==> src/rtl/crc_serial_append_if.sv <==
// Bit-serial TX link between the packet encoder, the CRC appender and the bit-stuffer.
// The master side drives data/framing/stall; the slave side (the appender) returns the output stream.
interface crc_serial_append_if;
    logic inb;
    logic recving;
    logic start;
    logic pause_out;
    logic outb;
    logic sending;
    logic pause_in;

    modport master (
        output inb, recving, start, pause_out,
        input  outb, sending, pause_in
    );

    modport slave (
        input  inb, recving, start, pause_out,
        output outb, sending, pause_in
    );
endinterface

==> src/rtl/crc_serial_append.sv <==
// Serial CRC generator/appender: passes data through, then appends the inverted CRC MSB first.
// Optional receive-side residue checking is built when CRC_CHECK_EN is defined. CRC_W legal range is 2..32.
module crc_serial_append #(
    parameter int unsigned      CRC_W = 5,
    parameter logic [CRC_W-1:0] POLY  = 5'h05,
    parameter logic [CRC_W-1:0] INIT  = {CRC_W{1'b1}}
`ifdef CRC_CHECK_EN
    ,parameter logic [CRC_W-1:0] RESIDUE = 5'h0C
`endif
) (
    input  logic clk,
    input  logic rst,
`ifdef CRC_CHECK_EN
    input  logic check_mode,
    output logic crc_valid,
    output logic crc_ok,
`endif
    crc_serial_append_if.slave bus
);
    localparam int unsigned      CNT_W   = $clog2(CRC_W);
    localparam logic [CNT_W-1:0] CNT_MAX = CNT_W'(CRC_W - 1);

    typedef enum logic [1:0] {
        S_IDLE = 2'd0,
        S_CALC = 2'd1,
        S_SEND = 2'd2
    } state_t;

    state_t           state_r, state_next_s;
    logic [CRC_W-1:0] crc_r, crc_next_s, crc_shift_s;
    logic [CNT_W-1:0] cnt_r, cnt_next_s, bit_idx_s;
    logic             outb_s, sending_s, pause_in_s;
`ifdef CRC_CHECK_EN
    logic             check_r, check_next_s;
    logic             valid_r, valid_next_s;
    logic             ok_r, ok_next_s;
`endif

    function automatic logic [CRC_W-1:0] crc_step(input logic [CRC_W-1:0] crc, input logic bit_in);
        logic fb;
        fb = bit_in ^ crc[CRC_W-1];
        return {crc[CRC_W-2:0], 1'b0} ^ (fb ? POLY : {CRC_W{1'b0}});
    endfunction

    assign crc_shift_s = crc_step(crc_r, bus.inb);
    assign bit_idx_s   = CNT_MAX - cnt_r;

    // Next-state, CRC/counter update and combinational stream outputs.
    always_comb begin
        state_next_s = state_r;
        crc_next_s   = crc_r;
        cnt_next_s   = cnt_r;
        outb_s       = 1'b0;
        sending_s    = 1'b0;
        pause_in_s   = 1'b0;
`ifdef CRC_CHECK_EN
        check_next_s = check_r;
        valid_next_s = 1'b0;
        ok_next_s    = ok_r;
`endif
        case (state_r)
            S_IDLE: begin
                crc_next_s = INIT;
                if (bus.recving) begin
                    outb_s    = bus.inb;
                    sending_s = 1'b1;
                    if (bus.start) begin
                        state_next_s = S_IDLE;
                    end else begin
                        state_next_s = S_CALC;
`ifdef CRC_CHECK_EN
                        check_next_s = check_mode;
`endif
                        if (!bus.pause_out) begin
                            crc_next_s = crc_shift_s;
                        end else begin
                            crc_next_s = INIT;
                        end
                    end
                end else begin
                    state_next_s = S_IDLE;
                end
            end
            S_CALC: begin
                if (bus.recving) begin
                    outb_s    = bus.inb;
                    sending_s = 1'b1;
                    if (!bus.pause_out) begin
                        crc_next_s = crc_shift_s;
                    end else begin
                        crc_next_s = crc_r;
                    end
                end
`ifdef CRC_CHECK_EN
                else if (check_r) begin
                    // Check mode: the trailing CRC field was shifted in, so crc_r now holds the residue.
                    valid_next_s = 1'b1;
                    ok_next_s    = (crc_r == RESIDUE);
                    check_next_s = 1'b0;
                    crc_next_s   = INIT;
                    state_next_s = S_IDLE;
                end
`endif
                else begin
                    // First CRC bit goes out in the same cycle recving drops, leaving no gap.
                    outb_s       = ~crc_r[bit_idx_s];
                    sending_s    = 1'b1;
                    pause_in_s   = 1'b1;
                    state_next_s = S_SEND;
                    if (!bus.pause_out) begin
                        cnt_next_s = cnt_r + CNT_W'(1'b1);
                    end else begin
                        cnt_next_s = cnt_r;
                    end
                end
            end
            S_SEND: begin
                outb_s     = ~crc_r[bit_idx_s];
                sending_s  = 1'b1;
                pause_in_s = 1'b1;
                if (!bus.pause_out) begin
                    if (cnt_r == CNT_MAX) begin
                        cnt_next_s   = {CNT_W{1'b0}};
                        crc_next_s   = INIT;
                        state_next_s = S_IDLE;
                    end else begin
                        cnt_next_s   = cnt_r + CNT_W'(1'b1);
                    end
                end else begin
                    cnt_next_s = cnt_r;
                end
            end
            default: begin
                state_next_s = S_IDLE;
                crc_next_s   = INIT;
                cnt_next_s   = {CNT_W{1'b0}};
            end
        endcase
    end

    // State, CRC and bit-count registers; reset aborts any packet in flight.
    always_ff @(posedge clk) begin
        if (rst) begin
            state_r <= S_IDLE;
            crc_r   <= INIT;
            cnt_r   <= {CNT_W{1'b0}};
`ifdef CRC_CHECK_EN
            check_r <= 1'b0;
            valid_r <= 1'b0;
            ok_r    <= 1'b0;
`endif
        end else begin
            state_r <= state_next_s;
            crc_r   <= crc_next_s;
            cnt_r   <= cnt_next_s;
`ifdef CRC_CHECK_EN
            check_r <= check_next_s;
            valid_r <= valid_next_s;
            ok_r    <= ok_next_s;
`endif
        end
    end

    assign bus.outb     = outb_s;
    assign bus.sending  = sending_s;
    assign bus.pause_in = pause_in_s;
`ifdef CRC_CHECK_EN
    assign crc_valid    = valid_r;
    assign crc_ok       = ok_r;
`endif
endmodule

==> src/flat_wrapper.sv <==
// flat-port wrapper written by rule: the top's interface ports become plain ports
module crc_serial_append_flat 
#(
    parameter int unsigned      CRC_W = 5,
    parameter logic [CRC_W-1:0] POLY  = 5'h05,
    parameter logic [CRC_W-1:0] INIT  = {CRC_W{1'b1}}

)
  (clk, rst, bus_inb, bus_recving, bus_start, bus_pause_out, bus_outb, bus_sending, bus_pause_in);
  crc_serial_append_if bus_i ();
  input  logic clk;
  input  logic rst;
  input wire logic [$bits(bus_i.inb)-1:0] bus_inb;
  input wire logic [$bits(bus_i.recving)-1:0] bus_recving;
  input wire logic [$bits(bus_i.start)-1:0] bus_start;
  input wire logic [$bits(bus_i.pause_out)-1:0] bus_pause_out;
  output wire logic [$bits(bus_i.outb)-1:0] bus_outb;
  output wire logic [$bits(bus_i.sending)-1:0] bus_sending;
  output wire logic [$bits(bus_i.pause_in)-1:0] bus_pause_in;
  assign bus_i.inb = bus_inb;
  assign bus_i.recving = bus_recving;
  assign bus_i.start = bus_start;
  assign bus_i.pause_out = bus_pause_out;
  assign bus_outb = bus_i.outb;
  assign bus_sending = bus_i.sending;
  assign bus_pause_in = bus_i.pause_in;
  crc_serial_append #(.CRC_W(CRC_W), .POLY(POLY), .INIT(INIT)) u_core (.clk(clk), .rst(rst), .bus(bus_i));
endmodule
==> config.mk <==
export PLATFORM = ihp-sg13g2
export DESIGN_NAME = crc_serial_append_flat
export DESIGN_NICKNAME = d
export VERILOG_FILES = /design/src/rtl/crc_serial_append_if.sv /design/src/rtl/crc_serial_append.sv /design/src/flat_wrapper.sv
export SDC_FILE = /design/constraint.sdc
export NUM_CORES = 1
export LEC_CHECK = 0
export BUFFER_PORTS_ARGS = -buffer_cell sg13g2_buf_4
export CAP_MARGIN = 20
export CORE_AREA = 35 35 98 101
export CTS_BUF_LIST = sg13g2_buf_4
export DETAILED_ROUTE_END_ITERATION = 8
export DIE_AREA = 0 0 133 136
export PLACE_DENSITY = 0.49
export SETUP_SLACK_MARGIN = 0.2
export SKIP_LAST_GASP = 1
export SYNTH_ARGS = -nofsm -noshare
export SYNTH_HDL_FRONTEND = slang
export SYNTH_SLANG_ARGS = --single-unit
export TNS_END_PERCENT = 1
==> constraint.sdc <==
create_clock -name clk -period 2.41 [get_ports clk]
set_input_delay 0.482 -clock clk [delete_from_list [all_inputs] [get_ports clk]]
set_output_delay 0.482 -clock clk [all_outputs]
set_load 0.02 [all_outputs]
==> impl_results.md, run 1 <==
- Sequential fraction of the synthesis area: 38.6%
- WL Metal3: 904 um
- H-tree levels: 1
- Top cells by area, synth: dfrbpq_1, mux2_1, or2_1
- VDD IR max: 2270 uV
- Status: complete, no violations
- Worst Max-Slew Pin Slew: 0.313 ns
- Pre-Repair DR Iteration Count: 4
- Synthesized area: 1270 sq um
- Full die area: 18100 sq um
- Avg Vias per Cell: 5.67
- Area Growth Syn to Fin: 16.6%
- Initial antenna violation count: 0
- Starting DRC count in detailed routing: 11
- Power Density: 237 nW/um^2
- # port buffers: 8
- Leak: 0.150 uW
- Worst Hold Class: register to register
- Postcts setup bufs: 0
- Total vias in the final route: 595
- Max-Cap Viols: 0
- Core Region: 3800 sq um
- Post-CTS sizing: 0
- Site Rows: 16
- All-Layer GR Usage: 1.84%
- Routed Metal4 length: 5 um
- Setup Skew: 0.00214 ns
- N_taps: 0
- First-pass GRT wire length: 3.65 mm
- Worst slew margin: 87.5%
- Residual DRC: 0
- Number of fillers in the final layout: 252
- Count of state elements after synthesis: 10
- Max-fanout violation count: 0
- Clk sinks: 10
- Dominant cell type by area after synthesis: dfrbpq_1
- Setup TNS: 0 ns
- Final worst-path cycle share: 64.9%
- Die width: 133 um
- Max Clock Freq: 639 MHz
- Critical Path RT: 1.93 ns
- Vias in the first global route: 642
- Critical Path Sink Type: output pin
- Critical Path Fanout Max: 3
- Data arrival, critical path: 1.08 ns
- Nets: 113
- Crit path kind: primary input to output pin
- CTS Hold Buffers Added: 0
- Crit path time final: 1.56 ns
- TritonCTS clock tree: built
- ANT nets after route: 0
- GP Congestion: 0.456
- Number of buffers created by CTS: 3
- Clock buffer depth: 2
- Initial Utilization: 33.3%
- Die Y: 136 um
- Detailed Route WL: 2.31 mm
- Area of the multi-input gates: 717 sq um
- Yosys top cell area share: 38.6%
- Worst-Skew Late Latency: 0.17 ns
- Mean post-synth cell area: 14.7 sq um
- Endpoints failing hold: 0
- Largest net degree at the start of global routing: 9
- Cells after Synth: 86
- Congestion Overflow GR: 0
- DR WL/cell: 22.0 um
- I/O pin count: 9
- Metal2 wire length: 1.40 mm
- Syn. warnings: 1
- Register area: 490 sq um
- Setup crit start kind: primary input
- Clock Tree Root: buf_4
- Clock slew at reported path FFs: 0.04 ns
- Pins Over Slew Limit: 0
- Cell variety after synth: 24
- Dpl hpwl: 1.82 mm
- RSZ-0062 raised after global routing: false
- Worst hold slack: 0.415 ns
- Fraction of layout cells with a size suffix above 1: 11.4%
- Antenna cell count: 0
- Setup-failing EPs final: 0
==> worst paths after layout <==
path | startpoint | endpoint | slack (ns) | depth (start not counted)
max | bus_recving | bus_outb | 0.85 | 6
min | u_core.crc_r[3]$_SDFFE_PP1P_ | u_core.crc_r[4]$_SDFFE_PP1P_ | 0.41 | 2
max reg2reg | u_core.cnt_r[0]$_SDFFE_PP0P_ | u_core.crc_r[0]$_SDFFE_PP1P_ | 1.14 | 4
min reg2reg | u_core.crc_r[3]$_SDFFE_PP1P_ | u_core.crc_r[4]$_SDFFE_PP1P_ | 0.41 | 2
==> critical path: stages <==
cell,delay [ns]
buf_4,0.06
nor2_1,0.12
a21oi_1,0.12
a221oi_1,0.10
nand2b_1,0.10
buf_4,0.10
==> per-stage QoR <==
stage	instance area [sq um]	utilization [%]	setup WS (ns)	std cells	total power, uW
floorplan	1330	-	0.984	95	255
global placement	1440	37.7	0.863	102	271
detailed placement	1440	37.7	0.854	102	270
CTS	1480	38.9	0.848	105	355
global route	1480	38.9	0.770	105	365
finish	1480	38.9	0.846	105	351
==> routing by layer <==
layer / GRT usage, % / vias to the layer above / part of all wire [%]
Metal2: 4.69 / 259 / 61
Metal5: 0 / - / 0
Metal4: 0 / 0 / 0.22
Metal1: - / 334 / -
Metal3: 2.87 / 2 / 39
==> flip-flops by register name (all words and copies together) (netlist names) <==
signal          count
u_core.crc_r        5
u_core.state_r      2
u_core.cnt_r        3
==> layout by cell type, fill, tap and decap left out <==
cell type  synthesis  layout
a221oi_1           4       4
and2_1             3       3
nor4_1             1       1
inv_1              6       6
or3_1              1       1
buf_4              1      11
a21o_1             2       2
o21ai_1            5       5
a22oi_1            1       1
nand2b_1           4       4
tiehi              1      10
mux2_1             6       6
a21oi_1            5       5
nor2_1             5       5
nand3b_1           4       4
nand3_1            4       4
mux2_2             1       1
buf_1              1       1
dfrbpq_1          10      10
nor3_1             2       2
nand2_1            5       5
nor2b_1            4       4
xnor2_1            2       2
or2_1              8       8
==> cells by family (layout without fill, tap and decap cells) <==
logic type,after synthesis,in the layout,synth area share (%)
AO/OA/AOI/OAI,17,17,14.6
buffers and inverters,8,18,4.29
flip-flops,10,10,38.6
XOR/XNOR,2,2,2.29
AND/OR/NAND/NOR,41,41,29.5
multiplexers,7,7,10.2
other,1,10,0.572
==> cell type report <==
cell class,count,share of cell area [%]
clock buffer,3,2.94
inverter,6,2.21
multi-input combinational,67,48.5
sequential,10,33.1
tie,10,4.91
timing repair buffer,9,8.34
==> Yosys cell counts <==
cell and instances:
dfrbpq_1 10, or2_1 8, inv_1 6, mux2_1 6, a21oi_1 5, nand2_1 5, nor2_1 5, o21ai_1 5
a221oi_1 4, nand2b_1 4, nand3_1 4, nand3b_1 4, nor2b_1 4, and2_1 3, a21o_1 2, nor3_1 2
xnor2_1 2, a22oi_1 1, buf_1 1, buf_4 1, mux2_2 1, nor4_1 1, or3_1 1, tiehi 1
==> where the power goes <==
part           switching, uW  internal, uW
clock network           36.8          45.7
logic                   24.7          22.2
registers               3.46           218
No activity file was read; power rests on OpenSTA's default activity.
==> run 2, diff against run 1 <==
Settings changed: ABC_AREA set to 1.
Clock period 2.41 ns to 1.4 ns, I/O delays scaled along.
==> impl_results.md, run 2 <==
- Main synth FF type: dfrbpq_1
- Hold depth: 2 (unchanged)
- Setup TNS: 0 ns (unchanged)
- Synthesized area: 1180 sq um (-6.6%)
- Critical Path Sink Type: output pin
- Clk sinks: 10 (unchanged)
- Clock buffer depth: 2 (unchanged)
- Worst Hold Class: primary input to register
- Cells after Synth: 94 (+9.3%)
- Crit path time final: 1.13 ns
- Max Clock Freq: 886 MHz
- Status: complete, no violations
- Sequential fraction of the synthesis area: 41.3% (+2.7 points)
- H-tree levels: 1 (unchanged)
- Slowest CP cell: dfrbpq_2
- Yosys top cell area share: 41.3% (+2.7 points)
- Critical Path Fanout Max: 6 (+3)
- Max-fanout violation count: 0 (unchanged)
- Worst slew margin: 91.3% (+3.8 points)
- Total vias in the final route: 604 (+1.5%)
- Worst-path cell chain: nand2_1, inv_2, nand2_1, nand2_1, nand2_1, nand2_1, nand2_1, buf_4
- Pwr Total: 669 uW (+91%)
- ANT nets after route: 0 (unchanged)
- Most frequent cells in the layout: nand2_1, buf_4, tiehi, nand3_1, inv_1
- Dpl hpwl: 1.79 mm (-1.9%)
- Die Y: 136 um (unchanged)
- Mean post-synth cell area: 12.6 sq um (-15%)
- Clock slew at reported path FFs: 0.04 ns (about the same)
- RSZ-0062 raised after global routing: false
- Max FFs per register: 5 (unchanged)
- Most used cell, CP: nand2_1
- Largest register by flop count: u_core.crc_r
- Syn. warnings: 1 (unchanged)
- Congestion Overflow GR: 0 (unchanged)
- Site Rows: 16 (unchanged)
- Initial antenna violation count: 0 (unchanged)
- R2R cell count: 5 (+1)
- Fraction of layout cells with a size suffix above 1: 25.4% (+14 points)
- Data arrival, critical path: 0.85 ns (-0.23 ns)
- Vias in the first global route: 622 (-3.1%)
- Endpoints failing hold: 0 (unchanged)
- Core Util, Final: 37.7% (-1.2 points)
- Top cells by area, synth: dfrbpq_1, nand2_1, nand3_1
- Nets: 122 (+8.0%)
- Largest net degree at the start of global routing: 8 (-1)
- Dominant cell type by area after synthesis: dfrbpq_1
- Area Growth Syn to Fin: 21.0%
- Power Density: 467 nW/um^2 (+97%)
- All-Layer GR Usage: 1.81% (-0.028 points)
- Die width: 133 um (unchanged)
- Most common cell after layout, fill and taps aside: nand2_1
- Postcts setup bufs: 0 (unchanged)
- Clock Tree Root: buf_4
- Avg Vias per Cell: 5.30 (-6.5%)
- N_taps: 0 (unchanged)
- Setup crit start kind: register
- Biggest regs: u_core.crc_r: 5 flops, u_core.cnt_r: 3 flops, u_core.state_r: 2 flops
- Max stage delay on crit path: 0.22 ns (+0.10 ns)
- Pins Over Slew Limit: 0 (unchanged)
- Setup-failing EPs final: 0 (unchanged)
- DR WL/cell: 19.2 um (-12%)
- VDD IR max: 2570 uV (+13%)
- Core Region: 3800 sq um (unchanged)
- Most frequent cells after synthesis: nand2_1, dfrbpq_1, inv_1
- Number of buffers created by CTS: 3 (unchanged)
- Crit path kind: register to output pin
- Residual DRC: 0 (unchanged)
- Max-Cap Viols: 0 (unchanged)
- TritonCTS clock tree: built
- Pre-Repair DR Iteration Count: 4 (unchanged)
- Setup Skew: 0.00195 ns (-0.000190 ns)
- Detailed Route WL: 2.19 mm (-5.0%)
- Cell variety after synth: 17 (-29%)
- Leak: 0.150 uW (-0.12%)
- Initial Utilization: 31.2% (-2.2 points)
- Count of state elements after synthesis: 10 (unchanged)
- Antenna cell count: 0 (unchanged)
- Worst-Skew Late Latency: 0.17 ns (about the same)
- GP Congestion: 0.461 (+0.96%)
- First-pass GRT wire length: 3.53 mm (-3.3%)
- Worst Max-Slew Pin Slew: 0.219 ns (-0.0947 ns)
- Final worst-path cycle share: 80.6%
- # port buffers: 8 (unchanged)
- Most common cell in the netlist: nand2_1
- I/O pin count: 9 (unchanged)
- Critical Path RT: 1.12 ns (-0.81 ns)
- Starting DRC count in detailed routing: 8 (-3)
- Full die area: 18100 sq um (unchanged)
==> run 2: cell types whose count changed in the layout (fill, tap and decap cells not counted), moves of 5 or more <==
cell / previous run / this run
mux2_1: 6 / 0
dfrbpq_2: 0 / 5
or2_1: 8 / 0
nand2_1: 5 / 30
nand2_2: 0 / 5
dfrbpq_1: 10 / 5
==> run 2: what timing repair did <==
| item | in CTS | in global routing |
|---|---|---|
| hold endpoints to repair | 0 | 0 |
| resized for setup | 3 | 7 |
| hold buffers | 0 | 0 |
| endpoints found under the setup margin | 1 | 1 |
==> run 2: cell type report <==
cell class | count | area [sq um]
Multi-Input combinational cell | 73 | 642
Sequential cell | 10 | 499
Tie cell | 10 | 72.6
Clock buffer | 3 | 43.5
Timing Repair Buffer | 8 | 116
Fill cell | 274 | 2370
Inverter | 10 | 59.9
==> run 2: path summary, 6_finish.rpt <==
path                                       start                           end  slack [ns]
setup / recovery    u_core.cnt_r[0]$_SDFFE_PP0P_                      bus_outb        0.27
hold / removal                               rst  u_core.cnt_r[1]$_SDFFE_PP0P_        0.24
setup reg to reg  u_core.state_r[1]$_SDFFE_PP0P_  u_core.crc_r[2]$_SDFFE_PP1P_        0.51
hold reg to reg     u_core.crc_r[3]$_SDFFE_PP1P_  u_core.crc_r[3]$_SDFFE_PP1P_        0.31
==> run 2: layer usage <==
metal,share of wire [%],global-route usage [%],wire (um)
Metal2,55,4.31,1210
Metal3,44,3.07,955
Metal4,0.96,0,21
Metal5,0,0,0
==> run 2: through the flow <==
| stage | cell area [sq um] | hold slack [ns] | setup slack, ns | instances |
|---|---|---|---|---|
| after floorplan | 1250 | 0.286 | 0.417 | 103 |
| after global placement | 1370 | 0.314 | 0.375 | 111 |
| after detailed placement | 1370 | 0.310 | 0.367 | 111 |
| after CTS | 1420 | 0.233 | 0.203 | 114 |
| after global routing | 1430 | 0.238 | 0.204 | 114 |
| final | 1430 | 0.239 | 0.271 | 114 |
==> run 2: critical path: cells and delay by family (launching register included) <==
family | cells | cell delay [ns]
simple gates | 6 | 0.31
buf+inv | 2 | 0.15
flops | 1 | 0.22
==> run 2: power by group <==
part | total [uW] | switching, uW | internal [uW]
sequential | 413 | 13.1 | 400
clock | 146 | 67.0 | 78.7
combinational | 110 | 62.5 | 47.5
total | 669 | 143 | 526
==> run 2: cells by family after synthesis <==
group,count (synthesis),synth area share (%)
other,1,0.613
buffers and inverters,10,4.75
xor gates and xnor gates,4,4.90
and+or+nand+nor,61,42.3
AOI/OAI and AO/OA,8,6.13
DFF,10,41.3
==> run 3, diff against run 2 <==
Clock period 1.4 ns to 0.9 ns, I/O delays scaled along.
==> impl_results.md, run 3 (synthesis gave the netlist of run 2 again) <==
- ANT nets after route: 0 (unchanged)
- Largest register by flop count: u_core.crc_r
- Dpl ws: 0.000976 ns (-0.366 ns)
- GP Congestion: 0.464 (+0.72%)
- Starting DRC count in detailed routing: 21 (+13)
- Power Density: 652 nW/um^2 (+40%)
- Avg Vias per Cell: 4.95 (-6.6%)
- Critical Path Sink Type: output pin
- R2r setup slk: -0.16 ns (-0.67 ns)
- Clock Tree Root: buf_4
- Most used cell, CP: nand2_2
- Max-Cap Viols: 0 (unchanged)
- Site Rows: 16 (unchanged)
- First-pass GRT wire length: 3.90 mm (+11%)
- Antenna cell count: 0 (unchanged)
- Clock share of power: 21.5% (-0.3 points)
- Total vias in the final route: 678 (+12%)
- Max Clock Freq: 941 MHz
- RSZ-0062 raised after global routing: true
- Clock slew at reported path FFs: 0.04 ns (about the same)
- Initial antenna violation count: 0 (unchanged)
- Die width: 133 um (unchanged)
- Area of the multi-input gates: 670 sq um (+4.2%)
- Buffers and inverters on the worst path: 3 (+1)
- R2R cell count: 13 (+8)
- CTS Hold Buffers Added: 0 (unchanged)
- Residual DRC: 0 (unchanged)
- Dpl hpwl: 1.92 mm (+7.1%)
- Critical Path Fanout Max: 3 (-3)
- Core Region: 3800 sq um (unchanged)
- Critical path depth: 8 (unchanged)
- Max-fanout violation count: 0 (unchanged)
- Detailed Route WL: 2.54 mm (+16%)
- Internal power: 839 uW (+59%)
- Reg-to-reg startpoint: u_core.cnt_r[2]$_SDFFE_PP0P_
- Biggest regs: u_core.crc_r: 5 flops, u_core.cnt_r: 3 flops, u_core.state_r: 2 flops
- Share of power burned in registers: 59.9% (-1.9 points)
- TritonCTS clock tree: built
- Failing checks: negative setup slack
- Largest net degree at the start of global routing: 8 (unchanged)
- Worst hold slack: 0.144 ns (-0.0943 ns)
- Full die area: 18100 sq um (unchanged)
- Initial Utilization: 31.2% (unchanged)
- Die Y: 136 um (unchanged)
- Most common cell after layout, fill and taps aside: nand2_1
- VDD IR max: 3040 uV (+18%)
- Critical R2R Capture: u_core.cnt_r[2]$_SDFFE_PP0P_
- Metal2 wire length: 1.47 mm (+21%)
- Pins Over Slew Limit: 0 (unchanged)
- Setup Skew: 0.00361 ns (+0.00166 ns)
- Congestion Overflow GR: 0 (unchanged)
- Clk sinks: 10 (unchanged)
- Crit path time final: 1.06 ns
- # port buffers: 8 (unchanged)
- H-tree levels: 1 (unchanged)
- Vias in the first global route: 631 (+1.4%)
- Slowest CP cell: dfrbpq_2
- Worst-Skew Late Latency: 0.17 ns (about the same)
- Pre-Repair DR Iteration Count: 4 (unchanged)
- Max stage delay on crit path: 0.20 ns (-0.02 ns)
- Max FFs per register: 5 (unchanged)
- CP Capture Point: bus_outb
- Most frequent cells in the layout: nand2_1, buf_1, nand2_2, buf_4, tiehi
- Logic pwr share: 18.7% (+2.2 points)
- CP Launch Point: u_core.cnt_r[2]$_SDFFE_PP0P_
- Status: finished with violations
- WL Metal3: 1.04 mm (+9.3%)
- Crit path kind: register to output pin
- Worst setup margin: -0.162 ns (-0.434 ns)
- Register area: 499 sq um (unchanged)
- Final worst-path cycle share: 118%
- Setup crit start kind: register
- I/O pin count: 9 (unchanged)
- Number of fillers in the final layout: 260 (-5.1%)
- Fraction of layout cells with a size suffix above 1: 29.2% (+3.8 points)
- DR WL/cell: 18.5 um (-3.7%)
- Switching power: 234 uW (+64%)
- Routed Metal4 length: 20 um (-4.8%)
- Setup-failing EPs final: 4 (+4)
- Leak: 0.138 uW (-8.0%)
- Endpoints failing hold: 0 (unchanged)
- N_taps: 0 (unchanged)
- Worst Max-Slew Pin Slew: 0.178 ns (-0.0406 ns)
- Placed insts: 118 (+6.3%)
- Fin cells: 137 (+20%)
- Critical Path RT: 0.72 ns (-0.40 ns)
- Switch share: 21.8% (+0.49 points)
- CP top delay family: buffers and inverters
- All-Layer GR Usage: 1.99% (+0.18 points)
- Worst Hold Class: primary input to register
- Worst-path cell chain: buf_1, buf_2, nand2_2, o21ai_1, nand2_2, nand2_2, nand2_2, buf_8
- Area Growth Syn to Fin: 38.9%
- Data arrival, critical path: 0.88 ns (+0.03 ns)
- Worst slew margin: 92.9% (+1.6 points)
- Number of buffers created by CTS: 3 (unchanged)
- Clock buffer depth: 2 (unchanged)
- Nets: 144 (+18%)
## run 3: area by class of cell
type | count | share of cell area (%)
tie cells | 10 | 4.41
flip-flops and latches | 10 | 30.3
clock buffers | 3 | 2.65
repair buffers | 30 | 17.5
clock inverters | 1 | 0.331
inverters | 10 | 4.08
multi-input cells | 73 | 40.7
## run 3: stage by stage
| step | setup TNS, ns | power [uW] | cell area [sq um] | utilization (%) |
|---|---|---|---|---|
| finish | -0.425 | 1070 | 1650 | 43.3 |
| global route | -1.02 | 1130 | 1650 | 43.3 |
| CTS | -0.350 | 1090 | 1630 | 43.0 |
| detailed placement | 0 | 835 | 1440 | 37.9 |
| global placement | -0.00275 | 835 | 1440 | 37.9 |
| floorplan | 0 | 763 | 1270 | - |
## run 3: repair_timing
item                                    in CTS  in global routing
endpoints found under the setup margin      12                 12
gates cloned                                 0                  0
gates resized for setup                     12                  1
endpoints found under the hold margin        0                  0
pin swaps                                    7                  1
setup buffers                               14                  1
## run 3: worst min-delay path by stage
stage                                       startpoint                            to  slack, ns  cells after the start
after global routing                               rst  u_core.cnt_r[1]$_SDFFE_PP0P_       0.14                      2
after floorplan                                    rst  u_core.cnt_r[1]$_SDFFE_PP0P_       0.23                      1
after detailed placement  u_core.crc_r[3]$_SDFFE_PP1P_  u_core.crc_r[3]$_SDFFE_PP1P_       0.31                      2
after CTS                                          rst  u_core.cnt_r[1]$_SDFFE_PP0P_       0.14                      2
after global placement    u_core.crc_r[3]$_SDFFE_PP1P_  u_core.crc_r[3]$_SDFFE_PP1P_       0.32                      2
final                                              rst  u_core.cnt_r[1]$_SDFFE_PP0P_       0.14                      2
## run 3: power by group through the flow
stage / clock network, uW / registers, uW / logic (uW)
2_1_floorplan: 0 / 644 / 119
3_3_place_gp: 0 / 647 / 188
3_5_place_dp: 0 / 647 / 188
4_1_cts: 244 / 642 / 203
5_1_grt: 262 / 645 / 223
6_report: 230 / 642 / 200
## run 3: layer usage
layer | vias up | share of wire (%) | GRT usage (%)
Metal1 | 383 | - | -
Metal5 | - | 0 | 0
Metal3 | 6 | 41 | 3.17
Metal2 | 289 | 58 | 5.02
Metal4 | 0 | 0.79 | 0
